File: src/rtl/mips_pkg.sv
// mips_pkg: shared multiply/divide op encoding and sequencer state constants.
package mips_pkg;
  typedef enum logic [1:0] {
    OP_MULT  = 2'b00,
    OP_MULTU = 2'b01,
    OP_DIV   = 2'b10,
    OP_DIVU  = 2'b11
  } muldiv_op_t;
  typedef logic [1:0] muldiv_state_t;
  localparam muldiv_state_t S_IDLE = 2'd0;
  localparam muldiv_state_t S_RUN  = 2'd1;
  localparam muldiv_state_t S_FIX  = 2'd2;
  localparam muldiv_state_t S_DONE = 2'd3;
endpackage

File: src/rtl/muldiv_step.sv
// muldiv_step: one radix-2 iteration, shift-add multiply or restoring shift-subtract divide.
module muldiv_step #(
  parameter int WIDTH = 32
) (
  input  logic [2*WIDTH:0] acc,
  input  logic [WIDTH-1:0] b,
  input  logic             is_div,
  output logic [2*WIDTH:0] nxt
);
  logic [WIDTH:0]   sum;
  logic [2*WIDTH:0] shl;
  logic [WIDTH+1:0] diff;
  always_comb begin
    sum  = acc[2*WIDTH:WIDTH] + (acc[0] ? {1'b0, b} : '0);
    shl  = {acc[2*WIDTH-1:0], 1'b0};
    diff = {1'b0, shl[2*WIDTH:WIDTH]} - {2'b0, b};
    // a borrow out of diff means the trial subtraction is undone (restoring)
    nxt  = is_div ? (diff[WIDTH+1] ? shl : {diff[WIDTH:0], shl[WIDTH-1:1], 1'b1})
                  : {1'b0, sum, acc[WIDTH-1:1]};
  end
endmodule

File: src/rtl/muldiv_sequencer.sv
// muldiv_sequencer: iterative MULT/MULTU/DIV/DIVU unit writing HI/LO.
// Divide path is built only when MULDIV_DIV_EN is defined.
module muldiv_sequencer
  import mips_pkg::*;
#(
  parameter int WIDTH = 32
) (
  input  logic             clk,
  input  logic             reset,
  input  logic             start,
  input  logic [1:0]       op,
  input  logic [WIDTH-1:0] src_a,
  input  logic [WIDTH-1:0] src_b,
  input  logic             flush,
  output logic             busy,
  output logic             done,
  output logic [WIDTH-1:0] hi,
  output logic [WIDTH-1:0] lo,
  output logic             div_zero
);
  localparam int CW = $clog2(WIDTH);
  localparam logic [CW-1:0] LAST = CW'(WIDTH - 1);
`ifdef MULDIV_DIV_EN
  localparam logic DIV_EN = 1'b1;
`else
  localparam logic DIV_EN = 1'b0;
`endif
  muldiv_state_t    state;
  logic [CW-1:0]    cnt;
  logic             div_q, neg_q, neg_r, dz;
  logic [WIDTH-1:0] a_raw, opnd;
  logic [2*WIDTH:0] acc, step_nxt, fix;
  logic             div_in, sgn, sa, sb;
  logic [WIDTH-1:0] a_mag, b_mag, quo, rem;
  logic [2*WIDTH-1:0] prod;
  always_comb begin
    div_in = muldiv_op_t'(op) inside {OP_DIV, OP_DIVU};
    sgn    = muldiv_op_t'(op) inside {OP_MULT, OP_DIV};
    sa     = sgn & src_a[WIDTH-1];
    sb     = sgn & src_b[WIDTH-1];
    a_mag  = sa ? -src_a : src_a;
    b_mag  = sb ? -src_b : src_b;
    prod   = neg_q ? -acc[2*WIDTH-1:0] : acc[2*WIDTH-1:0];
    quo    = neg_q ? -acc[WIDTH-1:0] : acc[WIDTH-1:0];
    rem    = neg_r ? -acc[2*WIDTH-1:WIDTH] : acc[2*WIDTH-1:WIDTH];
    fix    = div_q ? {1'b0, rem, quo} : {1'b0, prod};
  end
  assign busy = state != S_IDLE;
  muldiv_step #(.WIDTH(WIDTH)) u_step (
    .acc   (acc),
    .b     (opnd),
    .is_div(div_q),
    .nxt   (step_nxt)
  );
  always_ff @(posedge clk or posedge reset) begin
    if (reset) begin
      state    <= S_IDLE;
      cnt      <= '0;
      div_q    <= 1'b0;
      neg_q    <= 1'b0;
      neg_r    <= 1'b0;
      dz       <= 1'b0;
      a_raw    <= '0;
      opnd     <= '0;
      acc      <= '0;
      hi       <= '0;
      lo       <= '0;
      done     <= 1'b0;
      div_zero <= 1'b0;
    end else begin
      done <= 1'b0;
      if (busy && flush) state <= S_IDLE;
      else case (state)
        S_IDLE: if (start && !flush) begin
          div_zero <= 1'b0;
          // without a divide path a divide completes immediately, leaving HI/LO alone
          if (div_in && !DIV_EN) done <= 1'b1;
          else begin
            state <= S_RUN;
            div_q <= div_in;
            cnt   <= '0;
            a_raw <= src_a;
            neg_q <= sa ^ sb;
            neg_r <= sa;
            dz    <= div_in && src_b == '0;
            opnd  <= div_in ? b_mag : a_mag;
            acc   <= {{(WIDTH+1){1'b0}}, div_in ? a_mag : b_mag};
          end
        end
        S_RUN: if (dz) begin
          acc   <= {1'b0, a_raw, {WIDTH{1'b1}}};
          state <= S_DONE;
        end else begin
          acc <= step_nxt;
          cnt <= cnt + 1'b1;
          if (cnt == LAST) state <= S_FIX;
        end
        S_FIX: begin
          acc   <= fix;
          state <= S_DONE;
        end
        default: begin
          hi       <= acc[2*WIDTH-1:WIDTH];
          lo       <= acc[WIDTH-1:0];
          div_zero <= dz;
          done     <= 1'b1;
          state    <= S_IDLE;
        end
      endcase
    end
  end
endmodule
File: config.mk
export PLATFORM = asap7
export DESIGN_NAME = muldiv_sequencer
export DESIGN_NICKNAME = d
export VERILOG_FILES = /design/src/rtl/mips_pkg.sv /design/src/rtl/muldiv_step.sv /design/src/rtl/muldiv_sequencer.sv
export SDC_FILE = /design/constraint.sdc
export NUM_CORES = 1
export LEC_CHECK = 0
export BUFFER_PORTS_ARGS = -buffer_cell BUFx2_ASAP7_75t_R
export CAP_MARGIN = 5
export CORE_ASPECT_RATIO = 1.5
export CORE_MARGIN = 2
export CORE_UTILIZATION = 62
export CORNER = BC
export CTS_CLUSTER_DIAMETER = 50
export DETAILED_ROUTE_END_ITERATION = 8
export GPL_TIMING_DRIVEN = 0
export PLACE_DENSITY = 0.84
export SYNTH_ARGS = -nofsm -noshare
export SYNTH_HDL_FRONTEND = slang
export SYNTH_SLANG_ARGS = --single-unit
File: constraint.sdc
# times in ps, capacitances in fF
create_clock -name clk -period 617 [get_ports clk]
set_input_delay 123.4 -clock clk [delete_from_list [all_inputs] [get_ports clk]]
set_output_delay 123.4 -clock clk [all_outputs]
set_load 10 [all_outputs]
==> results of run 1 <==
state kept, by name (all words and copies together) (netlist names):
name      count
hi           32
lo           32
acc          64
div_zero      1
a_raw        32
state         2
done          1
cnt           5
neg_q         1
dz            1
opnd         31
cell families (layout without fill, tap and decap cells):
logic type | count (synthesis) | count (layout) | synth area share
xor gates and xnor gates | 135 | 135 | 0.0919
AOI/OAI and AO/OA | 551 | 551 | 0.263
DFF | 202 | 202 | 0.325
buffers and inverters | 308 | 465 | 0.0781
adders and majority gates | 22 | 22 | 0.0126
and+or+nand+nor | 591 | 591 | 0.230
other | 1 | 202 | 0.000186
layout by cell type (no fill, tap or decap), drive strengths merged, types with 44 or more instances in the layout:
cell type,n
AND3,62
TIEHI,202
OR3,74
AND2,71
AO21,98
NOR2,50
OR2,50
NAND2,170
XNOR2,105
INV,154
OR4,44
OAI21,44
AOI21,52
OA21,231
DFFASRHQN,202
BUF,310
layout make-up:
class                           instances  area (sq um)
Sequential cell                       202          76.6
Fill cell                            1953           107
Tap cell                              174          5.07
Multi-Input combinational cell       1299           141
Tie cell                              202          8.84
Clock buffer                           16          4.21
Inverter                              152          6.81
Clock inverter                          3         0.481
Timing Repair Buffer                  138          10.8
Buffer                                156          11.6
power breakdown:
part	switching, mW	internal, mW
clock network	0.177	0.193
logic	1.31	1.08
registers	0.134	0.777
total	1.62	2.05
path summary, 6_finish.rpt:
path	slack, ps	to	start	depth (start not counted)
setup / recovery	118	acc[47]$_DFFE_PP0P_	acc[0]$_DFFE_PP0P_	16
hold / removal	40	cnt[3]$_DFFE_PP0P_	cnt[3]$_DFFE_PP0P_	1
setup reg to reg	118	acc[47]$_DFFE_PP0P_	acc[0]$_DFFE_PP0P_	16
hold reg to reg	40	cnt[3]$_DFFE_PP0P_	cnt[3]$_DFFE_PP0P_	1
max in group asynchronous	449	opnd[28]$_DFFE_PP0P_	reset	3
min in group asynchronous	77	hi[21]$_DFFE_PP0P_	reset	2
layer usage:
metal	vias to the layer above	part of all wire	wire, um
M1	6765	-	-
M6	2	0.0016	10
M3	1747	0.52	3310
M7	-	0.00093	6
M2	10266	0.29	1880
M5	6	0.054	350
M4	247	0.13	863
worst max-delay path, stage by stage (launching register included):
cell,delay [ps]
DFFASRHQNx1_ASAP7_75t_R,39
BUFx2_ASAP7_75t_R,28
BUFx2_ASAP7_75t_R,37
BUFx2_ASAP7_75t_R,37
BUFx2_ASAP7_75t_R,37
BUFx2_ASAP7_75t_R,38
OR2x2_ASAP7_75t_R,26
FAx1_ASAP7_75t_R,24
INVx1_ASAP7_75t_R,19
AO21x1_ASAP7_75t_R,18
AO221x1_ASAP7_75t_R,30
AO31x2_ASAP7_75t_R,20
AO21x1_ASAP7_75t_R,28
OA211x2_ASAP7_75t_R,27
XNOR2x2_ASAP7_75t_R,21
AO221x1_ASAP7_75t_R,22
OA21x2_ASAP7_75t_R,17
==> report_table.html, run 1 <==
<table>
<tr><th>Metric</th><th>Value</th></tr>
<tr><th colspan="2">Run status</th></tr>
<tr><td>Outcome</td><td>completed</td></tr>
<tr><th colspan="2">Floorplan</th></tr>
<tr><td>Row count</td><td>87</td></tr>
<tr><td>Core box area</td><td>372 sq um</td></tr>
<tr><td>Die Area</td><td>555 sq um</td></tr>
<tr><td>Starting density of the core</td><td>0.634</td></tr>
<tr><td>Number of I/O pins</td><td>137</td></tr>
<tr><td>Die Ht</td><td>27.9 um</td></tr>
<tr><td>Chip width</td><td>19.9 um</td></tr>
<tr><th colspan="2">Clocking</th></tr>
<tr><td>Post-CTS Setup Bufs</td><td>0</td></tr>
<tr><td>Sinks on the clock net</td><td>202</td></tr>
<tr><td>Total number of H-tree levels</td><td>1</td></tr>
<tr><td>Quantity of hold-fixing buffers added after cts</td><td>0</td></tr>
<tr><td>Worst-Skew Late Latency</td><td>64 ps</td></tr>
<tr><td>CTS tree</td><td>done</td></tr>
<tr><td>Clock buffer count from CTS</td><td>12</td></tr>
<tr><td>Maximum buffer depth of the clock tree</td><td>3</td></tr>
<tr><td>Number of gates resized after cts</td><td>0</td></tr>
<tr><td>CTS clock-pin slew for the worst setup and hold paths</td><td>15 ps</td></tr>
<tr><td>Cell at the root of the clock tree</td><td>BUFx8_ASAP7_75t_R</td></tr>
<tr><th colspan="2">Setup path</th></tr>
<tr><td>Critical path type</td><td>reg -&gt; reg</td></tr>
<tr><td>Required time of the worst setup path</td><td>663 ps</td></tr>
<tr><td>Worst Path Max Fanout</td><td>10</td></tr>
<tr><td>Critical path endpoint category</td><td>register</td></tr>
<tr><td>Data arrival, critical path</td><td>545 ps</td></tr>
<tr><td>Startpoint type of the worst setup path</td><td>register</td></tr>
<tr><th colspan="2">Yosys</th></tr>
<tr><td>Dominant cell by count in the synthesized netlist</td><td>OA21x2_ASAP7_75t_R</td></tr>
<tr><td>Area share of the largest cell type after synthesis</td><td>0.325</td></tr>
<tr><td>Netlist area before placement</td><td>236 sq um</td></tr>
<tr><td>Top cells by instance count after synthesis</td><td>OA21x2_ASAP7_75t_R, DFFASRHQNx1_ASAP7_75t_R, NAND2x1_ASAP7_75t_R</td></tr>
<tr><td>Distinct cell type count after synthesis</td><td>43</td></tr>
<tr><td>Yosys reg bits</td><td>202</td></tr>
<tr><td>Mean cell area of the mapped netlist</td><td>0.130 sq um</td></tr>
<tr><td>Library cell occupying the most area in the post-synthesis netlist</td><td>DFFASRHQNx1_ASAP7_75t_R</td></tr>
<tr><td>Fraction of the yosys area taken by sequential cells</td><td>0.325</td></tr>
<tr><td>Number of instances in the synthesized netlist</td><td>1810</td></tr>
<tr><td>Synthesis warning total</td><td>1</td></tr>
<tr><td>Proportion of register bits with asynchronous set or reset after synthesis</td><td>1.00</td></tr>
<tr><td>Most used DFF post-synth</td><td>DFFASRHQNx1_ASAP7_75t_R</td></tr>
<tr><td>Synth top area cells</td><td>DFFASRHQNx1_ASAP7_75t_R, OA21x2_ASAP7_75t_R, XNOR2x2_ASAP7_75t_R</td></tr>
<tr><th colspan="2">Drt</th></tr>
<tr><td>Vias per Instance</td><td>8.13</td></tr>
<tr><td>Number of remaining DRC errors</td><td>0</td></tr>
<tr><td>Antenna violation net count after detailed routing</td><td>0</td></tr>
<tr><td>Length of the first detailed-routing pass in iterations</td><td>6</td></tr>
<tr><td>Routed WL per cell</td><td>2.74 um</td></tr>
<tr><td>Total wirelength of the detailed-routed design</td><td>6420 um</td></tr>
<tr><td>Vias</td><td>19033</td></tr>
<tr><td>Starting DRC count in detailed routing</td><td>555</td></tr>
<tr><th colspan="2">Global route</th></tr>
<tr><td>Routing usage on M4</td><td>0.0274</td></tr>
<tr><td>All-layer global routing usage</td><td>0.135</td></tr>
<tr><td>Vias in the first global route</td><td>16982</td></tr>
<tr><td>Wire length of the first global-routing pass</td><td>9470 um</td></tr>
<tr><td>Sum of overflow across all layers after global routing</td><td>0</td></tr>
<tr><td>Global routing usage on M3</td><td>0.297</td></tr>
<tr><td>Gr busiest metal</td><td>M3</td></tr>
<tr><td>M2 GRT Util</td><td>0.280</td></tr>
<tr><td>Maximum number of pins on one net before global-route repair</td><td>60</td></tr>
<tr><th colspan="2">Placement</th></tr>
<tr><td>Placed instance count</td><td>2323</td></tr>
<tr><td>Total of buffers placed on input and output ports</td><td>135</td></tr>
<tr><td>Routability congestion estimate</td><td>0.658</td></tr>
<tr><td>HPWL reported at the end of detailed placement</td><td>5100 um</td></tr>
<tr><td>Placed cell areas</td><td>260 sq um</td></tr>
<tr><td>Post-Place Worst Slack</td><td>136 ps</td></tr>
<tr><th colspan="2">Cells and area</th></tr>
<tr><td>Number of nets in the layout</td><td>2234</td></tr>
<tr><td>Share of final-layout standard cells stronger than drive strength 1</td><td>0.411</td></tr>
<tr><td>Final Core Density</td><td>0.713</td></tr>
<tr><td>Antenna cell count</td><td>0</td></tr>
<tr><td>Area growth from synthesis to layout</td><td>12.5%</td></tr>
<tr><td>Post-route insts no fill</td><td>2342</td></tr>
<tr><td>Final design instance area without fill</td><td>265 sq um</td></tr>
<tr><th colspan="2">STA</th></tr>
<tr><td>Worst clock skew</td><td>5.96 ps</td></tr>
<tr><td>Final max-slew violation count</td><td>0</td></tr>
<tr><td>Final critical-path required period</td><td>499 ps</td></tr>
<tr><td>Least setup slack across all paths after layout</td><td>118 ps</td></tr>
<tr><td>Post-route fraction of the period consumed by the critical path</td><td>0.809</td></tr>
<tr><td>Count of final hold-check violations</td><td>0</td></tr>
<tr><td>Final sum of negative setup slack</td><td>0 ps</td></tr>
<tr><td>Pin slew with the least headroom to its limit</td><td>143 ps</td></tr>
<tr><td>Final Setup Violations</td><td>0</td></tr>
<tr><td>Max Clock Freq</td><td>2000 MHz</td></tr>
<tr><td>Setup repair after global routing missed its margin</td><td>no</td></tr>
<tr><td>Slew headroom</td><td>0.552</td></tr>
<tr><td>Final hold slack</td><td>40.0 ps</td></tr>
<tr><th colspan="2">Power</th></tr>
<tr><td>IR Drop Worst-Case VDD</td><td>6.43 mV</td></tr>
<tr><td>Leakage power</td><td>152 nW</td></tr>
<tr><td>Power per standard cell area</td><td>13900 nW/um^2</td></tr>
<tr><td>Pwr Total</td><td>3.67 mW</td></tr>
<tr><th colspan="2">Job</th></tr>
<tr><td>Total of max-cap violations</td><td>0</td></tr>
<tr><th colspan="2">Hold path</th></tr>
<tr><td>Hold crit path type</td><td>reg -&gt; reg</td></tr>
</table>
Note: power is estimated with default switching activity, not from simulation.
==> run 2, diff against run 1 <==
--- a/config.mk
+++ b/config.mk
@@ -9,12 +9,12 @@
 export CAP_MARGIN = 5
 export CORE_ASPECT_RATIO = 1.5
 export CORE_MARGIN = 2
-export CORE_UTILIZATION = 62
+export CORE_UTILIZATION = 56
 export CORNER = BC
 export CTS_CLUSTER_DIAMETER = 50
 export DETAILED_ROUTE_END_ITERATION = 8
 export GPL_TIMING_DRIVEN = 0
-export PLACE_DENSITY = 0.84
+export PLACE_DENSITY = 0.8
 export SYNTH_ARGS = -nofsm -noshare
 export SYNTH_HDL_FRONTEND = slang
 export SYNTH_SLANG_ARGS = --single-unit
==> constraint.sdc (replaced) <==
# times in ps, capacitances in fF
create_clock -name clk -period 437 [get_ports clk]
set_input_delay 87.4 -clock clk [delete_from_list [all_inputs] [get_ports clk]]
set_output_delay 87.4 -clock clk [all_outputs]
set_load 10 [all_outputs]
==> report_table.html, run 2 (synthesis results as in run 1) <==
<table>
<tr><th>Metric</th><th>Value</th></tr>
<tr><th colspan="2">Drt</th></tr>
<tr><td>Vias per Instance</td><td>8.11 (-0.26%)</td></tr>
<tr><td>Length of the first detailed-routing pass in iterations</td><td>4 (-2)</td></tr>
<tr><td>Antenna violation net count after detailed routing</td><td>0 (unchanged)</td></tr>
<tr><td>Vias</td><td>19033 (unchanged)</td></tr>
<tr><td>Starting DRC count in detailed routing</td><td>573 (+3.2%)</td></tr>
<tr><td>Number of remaining DRC errors</td><td>0 (unchanged)</td></tr>
<tr><td>Routed WL per cell</td><td>2.76 um (+0.60%)</td></tr>
<tr><td>Total wirelength of the detailed-routed design</td><td>6480 um (+0.86%)</td></tr>
<tr><th colspan="2">Placement</th></tr>
<tr><td>Total of buffers placed on input and output ports</td><td>135 (unchanged)</td></tr>
<tr><td>HPWL reported at the end of detailed placement</td><td>5160 um (+1.3%)</td></tr>
<tr><td>Routability congestion estimate</td><td>0.675 (+2.5%)</td></tr>
<tr><td>Post-Place Worst Slack</td><td>-43.8 ps (-180 ps)</td></tr>
<tr><td>Placed cell areas</td><td>261 sq um (+0.12%)</td></tr>
<tr><th colspan="2">Cells and area</th></tr>
<tr><td>Final design instance area without fill</td><td>265 sq um (-0.12%)</td></tr>
<tr><td>Commonest non-fill, non-tap cell in the layout</td><td>BUFx2_ASAP7_75t_R</td></tr>
<tr><td>Number of flip-flops in the largest register</td><td>64 (unchanged)</td></tr>
<tr><td>Number of nets in the layout</td><td>2231 (-0.13%)</td></tr>
<tr><td>Final Core Density</td><td>0.639 (-0.0744)</td></tr>
<tr><td>Fill cell instance count of the final layout</td><td>2253 (+15%)</td></tr>
<tr><td>Commonest cells after routing, fill and taps aside</td><td>BUFx2_ASAP7_75t_R, OA21x2_ASAP7_75t_R, DFFASRHQNx1_ASAP7_75t_R, TIEHIx1_ASAP7_75t_R, NAND2x1_ASAP7_75t_R</td></tr>
<tr><td>Antenna cell count</td><td>0 (unchanged)</td></tr>
<tr><td>Total area of multi-input combinational cells</td><td>141 sq um (unchanged)</td></tr>
<tr><td>Reg with most FFs</td><td>acc</td></tr>
<tr><td>Share of final-layout standard cells stronger than drive strength 1</td><td>0.409 (-0.00109)</td></tr>
<tr><td>Area growth from synthesis to layout</td><td>12.3%</td></tr>
<tr><td>Area occupied by registers</td><td>76.6 sq um (unchanged)</td></tr>
<tr><th colspan="2">Floorplan</th></tr>
<tr><td>Starting density of the core</td><td>0.568 (-0.0655)</td></tr>
<tr><td>Core box area</td><td>414 sq um (+12%)</td></tr>
<tr><td>Row count</td><td>92 (+5.7%)</td></tr>
<tr><td>Number of I/O pins</td><td>137 (unchanged)</td></tr>
<tr><td>Chip width</td><td>20.7 um (+4.2%)</td></tr>
<tr><td>Die Area</td><td>604 sq um (+8.8%)</td></tr>
<tr><td>Die Ht</td><td>29.1 um (+4.5%)</td></tr>
<tr><th colspan="2">STA</th></tr>
<tr><td>Worst clock skew</td><td>7.42 ps (+1.46 ps)</td></tr>
<tr><td>Pin slew with the least headroom to its limit</td><td>199 ps (+55.2 ps)</td></tr>
<tr><td>Final critical-path required period</td><td>410 ps (-89.8 ps)</td></tr>
<tr><td>Final Setup Violations</td><td>0 (unchanged)</td></tr>
<tr><td>Max Clock Freq</td><td>2440 MHz (+22%)</td></tr>
<tr><td>Setup repair after global routing missed its margin</td><td>no</td></tr>
<tr><td>Final max-slew violation count</td><td>0 (unchanged)</td></tr>
<tr><td>Final hold slack</td><td>27.8 ps (-12.1 ps)</td></tr>
<tr><td>Least setup slack across all paths after layout</td><td>27.4 ps (-90.2 ps)</td></tr>
<tr><td>Count of final hold-check violations</td><td>0 (unchanged)</td></tr>
<tr><td>Post-route fraction of the period consumed by the critical path</td><td>0.937 (+0.128)</td></tr>
<tr><td>Slew headroom</td><td>0.380 (-0.172)</td></tr>
<tr><th colspan="2">Clocking</th></tr>
<tr><td>CTS clock-pin slew for the worst setup and hold paths</td><td>17 ps (+2 ps)</td></tr>
<tr><td>Maximum buffer depth of the clock tree</td><td>3 (unchanged)</td></tr>
<tr><td>Clock buffer count from CTS</td><td>12 (unchanged)</td></tr>
<tr><td>Cell at the root of the clock tree</td><td>BUFx8_ASAP7_75t_R</td></tr>
<tr><td>Total number of H-tree levels</td><td>1 (unchanged)</td></tr>
<tr><td>CTS tree</td><td>done</td></tr>
<tr><td>Sinks on the clock net</td><td>202 (unchanged)</td></tr>
<tr><td>Worst-Skew Late Latency</td><td>64 ps (about the same)</td></tr>
<tr><th colspan="2">Global route</th></tr>
<tr><td>All-layer global routing usage</td><td>0.124 (-0.0108)</td></tr>
<tr><td>Sum of overflow across all layers after global routing</td><td>0 (unchanged)</td></tr>
<tr><td>Maximum number of pins on one net before global-route repair</td><td>69 (+15%)</td></tr>
<tr><td>Wire length of the first global-routing pass</td><td>9580 um (+1.1%)</td></tr>
<tr><td>Vias in the first global route</td><td>16873 (-0.64%)</td></tr>
<tr><th colspan="2">Run status</th></tr>
<tr><td>Outcome</td><td>completed</td></tr>
<tr><th colspan="2">Power</th></tr>
<tr><td>Pwr Total</td><td>5.18 mW (+41%)</td></tr>
<tr><td>IR Drop Worst-Case VDD</td><td>13.6 mV (+110%)</td></tr>
<tr><td>Leakage power</td><td>152 nW (-0.19%)</td></tr>
<tr><td>Power per standard cell area</td><td>19600 nW/um^2 (+41%)</td></tr>
<tr><th colspan="2">Setup path</th></tr>
<tr><td>Buffers plus inverters on the worst setup path</td><td>3 (-3)</td></tr>
<tr><td>Worst r2r path cells</td><td>13 (-3)</td></tr>
<tr><td>FF-to-FF setup slack</td><td>27 ps (-90 ps)</td></tr>
<tr><td>Data arrival, critical path</td><td>455 ps (-91 ps)</td></tr>
<tr><td>Crit path cell chain</td><td>BUFx3 -&gt; BUFx2 -&gt; OR2x2 -&gt; FAx1 -&gt; INVx1 -&gt; AO21x1 -&gt; AO221x1 -&gt; AO31x2 -&gt; AO21x1 -&gt; OA211x2 -&gt; XNOR2x2 -&gt; AO221x1 -&gt; OA21x2</td></tr>
<tr><td>Required time of the worst setup path</td><td>482 ps (-181 ps)</td></tr>
<tr><td>Reg-to-Reg Start</td><td>acc[0]$_DFFE_PP0P_</td></tr>
<tr><td>Critical path type</td><td>reg -&gt; reg</td></tr>
<tr><td>Critical path endpoint category</td><td>register</td></tr>
<tr><td>End of the worst register-to-register path</td><td>acc[47]$_DFFE_PP0P_</td></tr>
<tr><td>CP max stage delay</td><td>46 ps (+6 ps)</td></tr>
<tr><td>Cell type group with the largest total delay on the critical path</td><td>compound AO/OA/AOI/OAI gates</td></tr>
<tr><td>Critical path's slowest cell</td><td>BUFx2_ASAP7_75t_R</td></tr>
<tr><td>Startpoint type of the worst setup path</td><td>register</td></tr>
<tr><td>Worst Path Max Fanout</td><td>34 (+24)</td></tr>
<tr><td>Crit. path cell count</td><td>13 (-3)</td></tr>
<tr><th colspan="2">Hold path</th></tr>
<tr><td>Hold crit path type</td><td>in -&gt; async</td></tr>
<tr><th colspan="2">Job</th></tr>
<tr><td>Total of max-cap violations</td><td>0 (unchanged)</td></tr>
</table>
[run 2: cell count changes in the layout (fill, tap and decap cells not counted)]
cell / change
CKINVDCx5p33_ASAP7_75t_R: -1
BUFx2_ASAP7_75t_R: -3
INVx3_ASAP7_75t_R: -1
INVx4_ASAP7_75t_R: +1
BUFx3_ASAP7_75t_R: +1
BUFx8_ASAP7_75t_R: -1
[run 2: timing repair]
action / in CTS / in global routing
resized for setup: 1 / 0
hold endpoints to repair: 0 / 0
pin swaps: 0 / 0
setup endpoints to repair: 14 / 1
setup buffers: 0 / 0
hold buffers: 0 / 0
[run 2: worst max-delay path by stage]
| stage | start | slack, ps | endpoint |
|---|---|---|---|
| finish | acc[0]$_DFFE_PP0P_ | 27 | acc[47]$_DFFE_PP0P_ |
| global route | acc[0]$_DFFE_PP0P_ | 19 | acc[47]$_DFFE_PP0P_ |
| CTS | acc[0]$_DFFE_PP0P_ | 10 | acc[47]$_DFFE_PP0P_ |
| detailed placement | acc[0]$_DFFE_PP0P_ | -44 | acc[47]$_DFFE_PP0P_ |
| global placement | acc[0]$_DFFE_PP0P_ | -40 | acc[47]$_DFFE_PP0P_ |
| floorplan | acc[0]$_DFFE_PP0P_ | 25 | acc[47]$_DFFE_PP0P_ |
[run 2: where the power goes]
part / internal [mW] / switching, mW / total, mW
clock: 0.263 / 0.246 / 0.509
combinational: 1.53 / 1.85 / 3.38
sequential: 1.10 / 0.188 / 1.29
total: 2.89 / 2.29 / 5.18
[run 2: through the flow]
step / cells / setup TNS [ps]
after floorplan: 2011 / 0
after global placement: 2330 / -354
after detailed placement: 2333 / -401
after CTS: 2349 / 0
after global routing: 2348 / 0
final: 2348 / 0
[run 2: area by class of cell]
cell class                      count  share of cell area
Buffer                            153              0.0431
Clock inverter                      2            0.000606
Inverter                          152              0.0258
Clock buffer                       16              0.0155
Multi-Input combinational cell   1299               0.531
Tie cell                          202              0.0334
Tap cell                          184              0.0203
Timing Repair Buffer              138              0.0408
Sequential cell                   202               0.289
[run 2: metal layers]
layer / track usage / vias to the layer above / routed length, um
M7: 0.000822 / - / 4
M6: 0 / 2 / 5
M5: 0.0399 / 6 / 316
M4: 0.0277 / 234 / 774
M3: 0.276 / 1624 / 3400
M2: 0.256 / 10409 / 1970
M1: - / 6758 / -
==> run 3, diff against run 2 <==
--- a/config.mk
+++ b/config.mk
@@ -9,12 +9,14 @@
 export CAP_MARGIN = 5
 export CORE_ASPECT_RATIO = 1.5
 export CORE_MARGIN = 2
-export CORE_UTILIZATION = 56
+export CORE_UTILIZATION = 57
 export CORNER = BC
+export CTS_BUF_LIST = BUFx8_ASAP7_75t_R
 export CTS_CLUSTER_DIAMETER = 50
 export DETAILED_ROUTE_END_ITERATION = 8
 export GPL_TIMING_DRIVEN = 0
-export PLACE_DENSITY = 0.8
+export PLACE_DENSITY = 0.81
+export SKIP_LAST_GASP = 1
 export SYNTH_ARGS = -nofsm -noshare
 export SYNTH_HDL_FRONTEND = slang
 export SYNTH_SLANG_ARGS = --single-unit
==> report_table.html, run 3 (synthesis results as in run 1) <==
<table>
<tr><th>Metric</th><th>Value</th></tr>
<tr><th colspan="2">Drt</th></tr>
<tr><td>Vias per Instance</td><td>8.05 (-0.66%)</td></tr>
<tr><td>Vias</td><td>19020 (-0.068%)</td></tr>
<tr><td>Total wirelength of the detailed-routed design</td><td>6520 um (+0.65%)</td></tr>
<tr><td>Number of remaining DRC errors</td><td>0 (unchanged)</td></tr>
<tr><td>Starting DRC count in detailed routing</td><td>466 (-19%)</td></tr>
<tr><td>Length of the first detailed-routing pass in iterations</td><td>4 (unchanged)</td></tr>
<tr><td>Antenna violation net count after detailed routing</td><td>0 (unchanged)</td></tr>
<tr><td>Routed WL per cell</td><td>2.76 um (about the same)</td></tr>
<tr><th colspan="2">Hold path</th></tr>
<tr><td>Hold_sp</td><td>cnt[3]$_DFFE_PP0P_</td></tr>
<tr><td>Hold crit path type</td><td>reg -&gt; reg</td></tr>
<tr><th colspan="2">STA</th></tr>
<tr><td>Max Clock Freq</td><td>2340 MHz (-4.3%)</td></tr>
<tr><td>Final hold slack</td><td>41.0 ps (+13.2 ps)</td></tr>
<tr><td>Final critical-path required period</td><td>428 ps (+18.4 ps)</td></tr>
<tr><td>Final max-slew violation count</td><td>0 (unchanged)</td></tr>
<tr><td>Post-route fraction of the period consumed by the critical path</td><td>0.979 (+0.0421)</td></tr>
<tr><td>Worst clock skew</td><td>4.35 ps (-3.07 ps)</td></tr>
<tr><td>Count of final hold-check violations</td><td>0 (unchanged)</td></tr>
<tr><td>Pin slew with the least headroom to its limit</td><td>169 ps (-30.0 ps)</td></tr>
<tr><td>Slew headroom</td><td>0.473 (+0.0936)</td></tr>
<tr><td>Setup repair after global routing missed its margin</td><td>no</td></tr>
<tr><td>Final sum of negative setup slack</td><td>0 ps (unchanged)</td></tr>
<tr><td>Final Setup Violations</td><td>0 (unchanged)</td></tr>
<tr><th colspan="2">Cells and area</th></tr>
<tr><td>Fill cell instance count of the final layout</td><td>2290 (+1.6%)</td></tr>
<tr><td>Commonest cells after routing, fill and taps aside</td><td>BUFx2_ASAP7_75t_R, OA21x2_ASAP7_75t_R, DFFASRHQNx1_ASAP7_75t_R, TIEHIx1_ASAP7_75t_R, NAND2x1_ASAP7_75t_R</td></tr>
<tr><td>Area growth from synthesis to layout</td><td>12.6%</td></tr>
<tr><td>Area occupied by registers</td><td>76.6 sq um (unchanged)</td></tr>
<tr><td>Number of flip-flops in the largest register</td><td>64 (unchanged)</td></tr>
<tr><td>Commonest non-fill, non-tap cell in the layout</td><td>BUFx2_ASAP7_75t_R</td></tr>
<tr><td>Total area of multi-input combinational cells</td><td>141 sq um (unchanged)</td></tr>
<tr><td>Antenna cell count</td><td>0 (unchanged)</td></tr>
<tr><td>Final Core Density</td><td>0.653 (+0.0146)</td></tr>
<tr><td>Share of final-layout standard cells stronger than drive strength 1</td><td>0.411 (+0.00204)</td></tr>
<tr><td>Reg with most FFs</td><td>acc</td></tr>
<tr><td>Number of nets in the layout</td><td>2243 (+0.54%)</td></tr>
<tr><th colspan="2">Placement</th></tr>
<tr><td>HPWL reported at the end of detailed placement</td><td>5170 um (+0.12%)</td></tr>
<tr><td>Total of buffers placed on input and output ports</td><td>135 (unchanged)</td></tr>
<tr><td>Routability congestion estimate</td><td>0.677 (+0.33%)</td></tr>
<tr><th colspan="2">Floorplan</th></tr>
<tr><td>Core box area</td><td>406 sq um (-2.0%)</td></tr>
<tr><td>Starting density of the core</td><td>0.580 (+0.0119)</td></tr>
<tr><td>Row count</td><td>91 (-1.1%)</td></tr>
<tr><td>Number of I/O pins</td><td>137 (unchanged)</td></tr>
<tr><td>Chip width</td><td>20.6 um (-0.71%)</td></tr>
<tr><td>Die Ht</td><td>28.9 um (-0.76%)</td></tr>
<tr><td>Die Area</td><td>595 sq um (-1.5%)</td></tr>
<tr><th colspan="2">Global route</th></tr>
<tr><td>Maximum number of pins on one net before global-route repair</td><td>72 (+4.3%)</td></tr>
<tr><td>Sum of overflow across all layers after global routing</td><td>0 (unchanged)</td></tr>
<tr><td>All-layer global routing usage</td><td>0.127 (+0.00262)</td></tr>
<tr><td>Vias in the first global route</td><td>17054 (+1.1%)</td></tr>
<tr><td>Wire length of the first global-routing pass</td><td>9580 um (about the same)</td></tr>
<tr><th colspan="2">Setup path</th></tr>
<tr><td>Crit path cell chain</td><td>BUFx3 -&gt; BUFx2 -&gt; BUFx2 -&gt; OR2x2 -&gt; FAx1 -&gt; INVx1 -&gt; AO21x1 -&gt; AO221x1 -&gt; AO31x2 -&gt; AO21x1 -&gt; OA211x2 -&gt; XNOR2x2 -&gt; AO221x1 -&gt; OA21x2</td></tr>
<tr><td>Required time of the worst setup path</td><td>485 ps (+3 ps)</td></tr>
<tr><td>Critical path endpoint category</td><td>register</td></tr>
<tr><td>CP max stage delay</td><td>41 ps (-5 ps)</td></tr>
<tr><td>Critical path type</td><td>reg -&gt; reg</td></tr>
<tr><td>Critical path's slowest cell</td><td>BUFx2_ASAP7_75t_R</td></tr>
<tr><td>Worst Path Max Fanout</td><td>25 (-26%)</td></tr>
<tr><td>Critical Path Source</td><td>acc[0]$_DFFE_PP0P_</td></tr>
<tr><td>Data arrival, critical path</td><td>476 ps (+21 ps)</td></tr>
<tr><td>Startpoint type of the worst setup path</td><td>register</td></tr>
<tr><td>Reg-to-Reg Start</td><td>acc[0]$_DFFE_PP0P_</td></tr>
<tr><th colspan="2">Clocking</th></tr>
<tr><td>Sinks on the clock net</td><td>202 (unchanged)</td></tr>
<tr><td>Clock buffer count from CTS</td><td>23 (+11)</td></tr>
<tr><td>Maximum buffer depth of the clock tree</td><td>3 (unchanged)</td></tr>
<tr><td>Quantity of hold-fixing buffers added after cts</td><td>0 (unchanged)</td></tr>
<tr><td>CTS tree</td><td>done</td></tr>
<tr><td>Total number of H-tree levels</td><td>1 (unchanged)</td></tr>
<tr><td>CTS clock-pin slew for the worst setup and hold paths</td><td>12 ps (-5 ps)</td></tr>
<tr><td>Worst-Skew Late Latency</td><td>63 ps (about the same)</td></tr>
<tr><td>Cell at the root of the clock tree</td><td>BUFx8_ASAP7_75t_R</td></tr>
<tr><th colspan="2">Power</th></tr>
<tr><td>Power per standard cell area</td><td>19500 nW/um^2 (-0.29%)</td></tr>
<tr><td>Pwr Total</td><td>5.17 mW (about the same)</td></tr>
<tr><td>Leakage power</td><td>152 nW (about the same)</td></tr>
<tr><td>IR Drop Worst-Case VDD</td><td>11.0 mV (-19%)</td></tr>
<tr><th colspan="2">Run status</th></tr>
<tr><td>Outcome</td><td>completed</td></tr>
<tr><th colspan="2">Job</th></tr>
<tr><td>Total of max-cap violations</td><td>0 (unchanged)</td></tr>
</table>
-- run 3: cell count changes in the layout (fill, tap and decap cells not counted) --
| cell | before | now |
|---|---|---|
| INVx3_ASAP7_75t_R | 1 | 0 |
| BUFx16f_ASAP7_75t_R | 13 | 3 |
| BUFx12_ASAP7_75t_R | 1 | 0 |
| BUFx8_ASAP7_75t_R | 3 | 25 |
| BUFx2_ASAP7_75t_R | 273 | 272 |
| INVx4_ASAP7_75t_R | 2 | 1 |
| INVx2_ASAP7_75t_R | 2 | 5 |
| INVx1_ASAP7_75t_R | 148 | 153 |
-- run 3: path summary, 6_finish.rpt --
kind,to,slack [ps],cells past startpoint
min in group asynchronous,hi[28]$_DFFE_PP0P_,42,3
worst min-delay path,cnt[3]$_DFFE_PP0P_,41,1
worst min register to register,cnt[3]$_DFFE_PP0P_,41,1
max in group asynchronous,opnd[3]$_DFFE_PP0P_,291,4
worst max register to register,acc[47]$_DFFE_PP0P_,9,14
worst max-delay path,acc[47]$_DFFE_PP0P_,9,14
-- run 3: through the flow --
step	worst slack (ps)	cell area [sq um]	std cells
after floorplan	25.2	244	2011
after global placement	-40.7	260	2328
after detailed placement	-45.1	261	2331
after CTS	14.0	265	2362
after global routing	2.26	265	2362
final	9.05	265	2362
-- run 3: layout make-up --
type                       instances  area share
inverter                         152      0.0257
sequential                       202       0.289
clock inverter                     8     0.00148
buffer                           154      0.0433
tap                              182      0.0200
tie                              202      0.0333
clock buffer                      25      0.0165
timing repair buffer             138      0.0407
multi-input combinational       1299       0.530
-- run 3: per-layer routing --
layer,wire length [um],part of all wire,GRT usage
M5,381,0.058,0.0494
M2,1950,0.30,0.252
M3,3390,0.52,0.284
M4,776,0.12,0.0269
M7,19,0.0029,0.00310
M6,1,0.00015,0.000102
-- run 3: worst max-delay path: cells and delay by family (launching register included) --
kind	cells	cell delay [ps]
AOI/OAI and AO/OA	7	162
buffers and inverters	4	130
DFF	1	39
and+or+nand+nor	1	26
adders and majority gates	1	24
xor gates and xnor gates	1	21
-- run 3: repair_timing --
action                     4_1_cts  5_1_grt
gates resized for setup          1        0
setup buffers                    0        0
setup endpoints to repair       14        0
-- run 3: where the power goes --
group	switching, mW	total [mW]	internal, mW	leakage, nW
clock	0.246	0.508	0.262	3.98
sequential	0.189	1.29	1.10	24.0
combinational	1.85	3.37	1.53	124
total	2.28	5.17	2.89	152
